$ cat src/rtl/uart_pkg.sv
// Shared UART definitions: scheduler state encoding and baud-select codes
// for uart_byte_tx.
package uart_pkg;

  typedef enum logic [1:0] {
    IDLE = 2'd0,
    LOAD = 2'd1,
    WAIT = 2'd2,
    HOLD = 2'd3
  } sched_state_t;

  localparam logic [2:0] BAUD_9600   = 3'd0;
  localparam logic [2:0] BAUD_19200  = 3'd1;
  localparam logic [2:0] BAUD_38400  = 3'd2;
  localparam logic [2:0] BAUD_57600  = 3'd3;
  localparam logic [2:0] BAUD_115200 = 3'd4;

endpackage

$ cat src/rtl/rr_pick.sv
// Combinational round-robin picker: first asserted req at or above ptr,
// wrapping NREQ-1 -> 0; one-hot result, all-zero when nothing is requested.
module rr_pick #(
  parameter int NREQ = 4,
  parameter int PW   = (NREQ > 1) ? $clog2(NREQ) : 1
) (
  input  logic [NREQ-1:0] req,
  input  logic [PW-1:0]   ptr,
  output logic [NREQ-1:0] pick
);

  logic          found_s;
  logic [PW:0]   sum_s;
  logic [PW-1:0] idx_s;

  // Walk the requesters in priority order starting at ptr.
  always_comb begin
    pick    = '0;
    found_s = 1'b0;
    sum_s   = '0;
    idx_s   = '0;
    for (int i = 0; i < NREQ; i++) begin
      sum_s = {1'b0, ptr} + (PW+1)'(i);
      idx_s = (sum_s >= (PW+1)'(NREQ)) ? PW'(sum_s - (PW+1)'(NREQ)) : PW'(sum_s);
      pick[idx_s] = req[idx_s] & ~found_s;
      found_s     = found_s | req[idx_s];
    end
  end

endmodule

$ cat src/rtl/uart_tx_sched.sv
// Shares one uart_byte_tx between NREQ byte-stream requesters; a grant lasts
// for a whole message and priority rotates after each message ends.
module uart_tx_sched
  import uart_pkg::*;
#(
  parameter int NREQ = 4,
  parameter int TMO  = 50_000_000
) (
  input  logic              clk,
  input  logic              rst_n,
  input  logic [NREQ-1:0]   req,
  input  logic [NREQ-1:0]   last,
  input  logic [8*NREQ-1:0] data_in,
  output logic [NREQ-1:0]   ack,
  output logic [NREQ-1:0]   grant,
  output logic              tmo_flag,
  output logic              send_en,
  output logic [7:0]        data_byte,
  input  logic              tx_done,
  input  logic              uart_state
);

  localparam int PW = (NREQ > 1) ? $clog2(NREQ) : 1;
  localparam int CW = (TMO > 1) ? $clog2(TMO) : 1;

  sched_state_t  state_r, state_s;
  logic [PW-1:0] ptr_r, ptr_s;
  logic [PW-1:0] gidx_r, gidx_s;
  logic [NREQ-1:0] grant_r, grant_s;
  logic [NREQ-1:0] ack_r, ack_s;
  logic [7:0]    data_r, data_s;
  logic          last_r, last_s;
  logic [CW-1:0] cnt_r, cnt_s;
  logic          send_r, send_s;
  logic          tmo_r, tmo_s;

  logic [NREQ-1:0] pick_s;
  logic [PW-1:0]   pick_idx_s;
  logic [PW-1:0]   ptr_inc_s;
  logic [7:0]      byte_s [NREQ];

  for (genvar i = 0; i < NREQ; i++) begin : g_slice
    assign byte_s[i] = data_in[8*i +: 8];
  end

  rr_pick #(.NREQ(NREQ), .PW(PW)) u_pick (
    .req  (req),
    .ptr  (ptr_r),
    .pick (pick_s)
  );

  // One-hot pick to index; pick is one-hot so OR-ing indices is exact.
  always_comb begin
    pick_idx_s = '0;
    for (int i = 0; i < NREQ; i++) begin
      pick_idx_s = pick_idx_s | (pick_s[i] ? PW'(i) : '0);
    end
  end

  assign ptr_inc_s = (gidx_r == PW'(NREQ-1)) ? '0 : gidx_r + PW'(1);

  // Next-state, datapath and output-pulse decode.
  always_comb begin
    state_s = state_r;
    ptr_s   = ptr_r;
    gidx_s  = gidx_r;
    grant_s = grant_r;
    data_s  = data_r;
    last_s  = last_r;
    cnt_s   = cnt_r;
    ack_s   = '0;
    send_s  = 1'b0;
    tmo_s   = 1'b0;
    case (state_r)
      IDLE: begin
        if (|req) begin
          grant_s = pick_s;
          gidx_s  = pick_idx_s;
          data_s  = byte_s[pick_idx_s];
          state_s = LOAD;
        end else begin
          state_s = IDLE;
        end
      end
      LOAD: begin
        // A busy transmitter (e.g. stale frame after reset) defers the start.
        if (!uart_state) begin
          send_s  = 1'b1;
          last_s  = last[gidx_r];
          state_s = WAIT;
        end else begin
          state_s = LOAD;
        end
      end
      WAIT: begin
        if (tx_done) begin
          ack_s = grant_r;
          if (last_r) begin
            grant_s = '0;
            ptr_s   = ptr_inc_s;
            state_s = IDLE;
          end else begin
            cnt_s   = '0;
            state_s = HOLD;
          end
        end else begin
          state_s = WAIT;
        end
      end
      HOLD: begin
        if (req[gidx_r]) begin
          data_s  = byte_s[gidx_r];
          state_s = LOAD;
        end else if (cnt_r == CW'(TMO-1)) begin
          tmo_s   = 1'b1;
          grant_s = '0;
          ptr_s   = ptr_inc_s;
          state_s = IDLE;
        end else begin
          cnt_s = cnt_r + CW'(1);
        end
      end
      default: begin
        grant_s = '0;
        state_s = IDLE;
      end
    endcase
  end

  // State and registered outputs.
  always_ff @(posedge clk or negedge rst_n) begin
    if (!rst_n) begin
      state_r <= IDLE;
      ptr_r   <= '0;
      gidx_r  <= '0;
      grant_r <= '0;
      data_r  <= 8'h00;
      last_r  <= 1'b0;
      cnt_r   <= '0;
      ack_r   <= '0;
      send_r  <= 1'b0;
      tmo_r   <= 1'b0;
    end else begin
      state_r <= state_s;
      ptr_r   <= ptr_s;
      gidx_r  <= gidx_s;
      grant_r <= grant_s;
      data_r  <= data_s;
      last_r  <= last_s;
      cnt_r   <= cnt_s;
      ack_r   <= ack_s;
      send_r  <= send_s;
      tmo_r   <= tmo_s;
    end
  end

  assign grant     = grant_r;
  assign ack       = ack_r;
  assign send_en   = send_r;
  assign data_byte = data_r;
  assign tmo_flag  = tmo_r;

endmodule

$ cat config.mk
export PLATFORM = ihp-sg13g2
export DESIGN_NAME = uart_tx_sched
export DESIGN_NICKNAME = d
export VERILOG_FILES = /design/src/rtl/uart_pkg.sv /design/src/rtl/rr_pick.sv /design/src/rtl/uart_tx_sched.sv
export SDC_FILE = /design/constraint.sdc
export NUM_CORES = 1
export LEC_CHECK = 0
export BUFFER_PORTS_ARGS = -buffer_cell sg13g2_buf_2
export CORE_MARGIN = 18
export CORE_UTILIZATION = 30
export CTS_BUF_LIST = sg13g2_buf_4 sg13g2_buf_8 sg13g2_buf_16
export DETAILED_ROUTE_END_ITERATION = 10
export HOLD_SLACK_MARGIN = 0.02
export PLACE_DENSITY = 0.51
export SYNTH_ARGS = -nofsm -noshare
export SYNTH_HDL_FRONTEND = slang
export SYNTH_HIERARCHICAL = 1
export SYNTH_SLANG_ARGS = --single-unit
$ cat constraint.sdc
create_clock -name clk -period 1.8 [get_ports clk]
set_input_delay 0.27 -clock clk [delete_from_list [all_inputs] [get_ports clk]]
set_output_delay 0.27 -clock clk [all_outputs]
set_load 0.005 [all_outputs]
==> impl_results.md, run 1 <==
* Combinational Power Share at 0.342
* RSZ-0062 raised after global routing: false
* # setup viols final at 0
* Die area at 30500 sq um
* Final Util at 0.351
* Fmax at 662 MHz
* Num CTS Buffers at 9
* H-tree level count at 3
* Mapped Cells at approximately 360
* Pint at 2.82 mW
* Routed wl Metal3 at 5940 um
* Well Taps at 0
* CP Launch Type: flip-flop
* Area Growth Syn to Fin at 14.6%
* Register area share after synthesis at 0.434
* Clock power frac at 0.114
* Area share of the largest cell type after synthesis at 0.434
* DRT antenna net count at 0
* Antenna Cells at 0
* Routed vias at 2835
* Hold_ws at between 200 and 250 ps
* Post-route setup TNS at 0 ps
* Crit. End Element: flip-flop
* Global placement routability congestion at 0.580
* Mean Syn Cell Area at ~16 sq um
* Final WL at 12200 um
* Synthesized cell area at 5760 sq um
* Drt wl/cell at 26.8 um
* Hold Buf Count CTS at 0
* Leakage power at 784 nW
* Switch share at 0.276
* IO Pins at slightly above 60
* DR DRC count at 0
* Final Non-Filler Cells at about 450
* DP Worst Slack at 167 ps
* Slew Viols, Final at 0
* Number of cell rows at 36
* Status: completed
* Fin crit share at 0.839
* Req. time, crit path at 1910 ps
* Max Cap Viol at 0
* Worst skew pair latency at 240 ps
* Post-CTS Resized at 0
* Max Buffers Root-to-Sink at 2
* Class of the worst hold path: in -> reg
* CTS sink cnt at 51
* Vias in the first global route at 3224
* Worst setup margin at 290 ps
* Share of post-route cells with drive strength above 1 at 0.177
* Power Density at ~590 nW/um^2
* Via/cell ratio at 6.26
* Core area at 18800 sq um
* Leading area contributor after synthesis: dfrbpq_1
* Clk root buf: buf_4
* Largest cells by area after synthesis: dfrbpq_1 (43%), mux4_1 (6.6%), o21ai_1 (6.3%)
* Register share of total power at 0.545
* WL Metal4 at 62 um
* Crit path arrival time at 1620 ps
* Pin count of the biggest net entering global routing at 9
* Die height at 175 um
* Fin crit period at between 1500 and 2000 ps
* Initial antenna violation count at 0
* DR iter-0 viols at 118
* Max-fanout violation count at 0
* Skew final at ~4.5 ps
* Crit-path max FO at 8
* Post-DP HPWL at 9960 um
* VDD IR-drop max at 3.16 mV
* Global-route wire length before repair at around 20000 um
* Post-CTS Setup Inserts at 0
* Critical Path Source: gidx_r[0]
* Switch Pwr at 1.07 mW
* Relative slew margins at 0.844
* Synth warn at 4
* Final nets at 494
* GRT Total Usage at 0.0550
* Post-synthesis cell type count at 33
* Initial core utilization at 0.306
* Worst-Margin Slew at between 300 and 400 ps
* WS Path Type: reg -> reg
* GR Overflow Total at 0
* DIE WIDTH at 175 um
* Post-synth net total at between 300 and 400
* CTS tree: done
* HP Start: uart_state
* Seq cells post-synth at 51
* Placed cell count at between 400 and 500
* PortBufs at 61
* Fin. Hold Viols at 0
* Pre-Repair DR Iteration Count at 4
* Clk pin slew, worst setup/hold paths at 50 ps
* Final-layout fill cell count at 1255
* Wl on Metal2 at roughly 6000 um
* Reg2Reg Launch Point: gidx_r[0]
## path summary, 6_finish.rpt
| kind | depth (start not counted) | slack (ps) | endpoint |
|---|---|---|---|
| min in group asynchronous | 1 | 240 | data_byte[3] |
| worst max register to register | 6 | 290 | cnt_r[14] |
| worst min-delay path | 2 | 200 | send_en |
| max in group asynchronous | 3 | 1050 | send_en |
| worst min register to register | 2 | 310 | ack[3] |
| worst max-delay path | 6 | 290 | cnt_r[14] |
## stage by stage
stage | total power [mW] | cell area (sq um)
2_1_floorplan | 3.08 | 5760
3_3_place_gp | 3.47 | 6440
3_5_place_dp | 3.49 | 6440
4_1_cts | 3.93 | 6600
5_1_grt | 4.15 | 6600
6_report | 3.89 | 6600
## cell usage in the layout (no fill, tap or decap), types with 2 or more instances in the layout
cell / count
a21oi_2: 3
a22oi_1: 17
nor2_1: 35
inv_1: 26
nand3_1: 12
or2_1: 2
nor2_2: 3
nand2b_1: 6
xor2_1: 3
o21ai_1: 40
a21o_1: 4
nor3_1: 4
mux4_1: 10
and2_1: 12
dfrbpq_1: 51
nand4_1: 9
a21oi_1: 39
nand3b_1: 6
nor2b_1: 3
buf_2: 62
nand2_1: 15
or4_1: 5
nor4_1: 6
buf_4: 9
mux2_1: 17
or3_1: 8
buf_1: 40
and3_1: 2
## cell usage after synthesis
cell	count
dfrbpq_1	51
o21ai_1	40
a21oi_1	39
nor2_1	35
inv_1	21
a22oi_1	17
mux2_1	17
nand2_1	15
buf_1	13
and2_1	12
nand3_1	12
mux4_1	10
nand4_1	9
or3_1	8
nand2b_1	6
nand3b_1	6
nor4_1	6
or4_1	5
a21o_1	4
nor3_1	4
a21oi_2	3
buf_4	3
nor2_2	3
nor2b_1	3
xor2_1	3
and3_1	2
or2_1	2
and4_1	1
buf_2	1
buf_8	1
inv_2	1
nor3_2	1
nor4_2	1
## logic make-up after synthesis
family	share of synthesized area
and+or+nand+nor	0.215
buffers and inverters	0.0507
muxes	0.120
DFF	0.434
xor gates and xnor gates	0.00756
AOI/OAI and AO/OA	0.173
## worst max-delay path, cell delays in order (launching register included)
cell      delay (ps)
dfrbpq_1         230
mux4_1           320
nor2_2           150
o21ai_1          250
buf_1            190
or3_1            170
a21oi_1           70
## per-layer routing
metal	vias to the layer above	share of wire	global-route usage
Metal1	1529	-	-
Metal2	1283	0.51	0.126
Metal3	23	0.49	0.0971
Metal4	0	0.0051	0
Metal5	-	0	0
## registers in the layout (all words and copies together), names as in the netlist, 2 cells and up
signal and cells:
ack 4, cnt_r 26, data_byte 8, gidx_r 2, grant 4, ptr_r 2
state_r 2
## power by group through the flow
stage / clock [mW] / sequential, mW / combinational, mW
after floorplan: 0 / 2.09 / 0.994
after global placement: 0 / 2.14 / 1.33
after detailed placement: 0 / 2.14 / 1.35
after CTS: 0.462 / 2.12 / 1.34
after global routing: 0.500 / 2.15 / 1.49
final: 0.442 / 2.12 / 1.33
## final cells by class
cell class | instances | area [sq um] | share of cell area
Multi-Input combinational cell | 264 | 2970 | 0.450
Clock inverter | 5 | 27.2 | 0.00412
Sequential cell | 51 | 2500 | 0.379
Inverter | 22 | 122 | 0.0184
Timing Repair Buffer | 102 | 853 | 0.129
Clock buffer | 9 | 131 | 0.0198
Power figures use the tool's default switching activity.
==> run 2, diff against run 1 <==
clock period = 1.6 ns   (was 1.8 ns; I/O delays follow)
==> impl_results.md, run 2 (synthesized netlist as in run 1, its figures left out) <==
* Commonest non-fill, non-tap cell in the layout: buf_2
* CTS tree: done
* Well Taps at 0
* Fin crit share at 0.902
* Pre-Repair DR Iteration Count at 4
* Max incr delay on CP at 290 ps
* RSZ-0062 raised after global routing: false
* Crit-path max FO at 8
* Most frequent CP cell: a21oi_1
* Number of cell rows at 36
* DIE WIDTH at 175 um
* Die height at 175 um
* Max-fanout violation count at 0
* Fmax at 693 MHz
* Final Util at 0.353
* H-tree level count at 3
* CTS sink cnt at 51
* Worst skew pair latency at 240 ps
* DR DRC count at 0
* Clk root buf: buf_4
* IO Pins at just over 60
* Total chip power at 4.41 mW
* DRT antenna net count at 0
* GR Overflow Total at 0
* Initial core utilization at 0.306
* Reg with most FFs: cnt_r
* Crit. End Element: flip-flop
* Worst path cell trace: a21oi_1, nor2_1, nor3_1, buf_2, nor2_1, buf_1, a22oi_1, o21ai_1, a21oi_1, a21oi_1
* Routed vias at 2903
* Post-CTS Resized at 0
* Final WL at 12200 um
* Initial antenna violation count at 0
* Post-route setup TNS at 0 ps
* Num CTS Buffers at 9
* Class of the worst hold path: in -> reg
* Area Growth Syn to Fin at 15.1%
* Antenna Cells at 0
* CP max stage cell: dfrbpq_1
* Core area at 18800 sq um
* Worst-Margin Slew at 379 ps
* Hold_ws at 174 ps
* Slew Viols, Final at 0
* Max Buffers Root-to-Sink at 2
* DR iter-0 viols at 144
* Clk pin slew, worst setup/hold paths at ~50 ps
* Crit path arrival time at 1560 ps
* CP Launch Type: flip-flop
* Fin. Hold Viols at 0
* Die area at 30500 sq um
* Leakage power at between 700 and 800 nW
* # setup viols final at 0
* Status: completed
* Max Cap Viol at 0
* Top cell family by delay on the critical path: compound AO/OA/AOI/OAI gates
* GRT Total Usage at 0.0553
* Post-CTS Setup Inserts at 0
* PortBufs at 61
* Req. time, crit path at 1720 ps
* Share of post-route cells with drive strength above 1 at 0.190
* Relative slew margins at 0.849
* Global placement routability congestion at 0.584
* Final nets at 494
* Fin crit period at between 1000 and 1500 ps
* Drt wl/cell at roughly 27 um
* Largest register FFs at 26
* Critical path buffers and inverters at 2
* Pin count of the biggest net entering global routing at 9
* VDD IR-drop max at 5.68 mV
* Via/cell ratio at 6.41
* Power Density at 665 nW/um^2
* WS Path Type: reg -> reg
* Leading cell types in the layout, fill and taps excluded: buf_2 (66), dfrbpq_1 (51), o21ai_1 (40)
* Hold Buf Count CTS at 0
* Post-DP HPWL at 9840 um
* Vias in the first global route at between 3000 and 4000
* Global-route wire length before repair at 19500 um
* Skew final at 4.68 ps
## run 2: cell count changes in the layout (fill, tap and decap cells not counted)
cell,previous run,this run
buf_1,40,34
buf_2,62,66
buf_4,9,10
buf_8,0,1
## run 2: worst register-to-register path, stage by stage (launching register included)
cell and delay [ps]:
dfrbpq_1 290, a21oi_1 110, nor2_1 70, nor3_1 50, buf_2 130, nor2_1 100, buf_1 190, a22oi_1 100
o21ai_1 100, a21oi_1 100, a21oi_1 90
## run 2: per-layer routing
| metal | wire (um) | GRT usage |
|---|---|---|
| Metal2 | 6110 | 0.132 |
| Metal3 | 5950 | 0.0939 |
| Metal4 | 110 | 0 |
| Metal5 | 0 | 0 |
## run 2: cell type report
| cell class | instances | area, sq um |
|---|---|---|
| Clock inverter | 5 | 27.2 |
| Clock buffer | 9 | 131 |
| Timing Repair Buffer | 102 | 884 |
| Inverter | 22 | 122 |
| Multi-Input combinational cell | 264 | 2970 |
| Sequential cell | 51 | 2500 |
| Fill cell | 1243 | 12200 |
## run 2: metrics by stage
step           instance area, sq um  cells  setup WS (ps)
2_1_floorplan                  5760    355            212
3_3_place_gp                   6470    439            140
3_5_place_dp                   6470    439            111
4_1_cts                        6630    453            149
5_1_grt                        6630    453           33.9
6_report                       6630    453            157
## run 2: final timing paths
kind | startpoint | endpoint | slack (ps) | cells after the start
setup / recovery | ptr_r[1] | data_byte[3] | 160 | 10
hold / removal | uart_state | send_en | 170 | 2
setup reg to reg | ptr_r[1] | data_byte[3] | 160 | 10
hold reg to reg | grant[3] | ack[3] | 300 | 2
max in group asynchronous | rst_n | cnt_r[16] | 920 | 3
min in group asynchronous | rst_n | data_byte[5] | 230 | 1
## run 2: power by group
group	internal, mW	switching (mW)	total [mW]
logic	0.763	0.756	1.52
registers	2.20	0.182	2.38
clock network	0.217	0.287	0.504
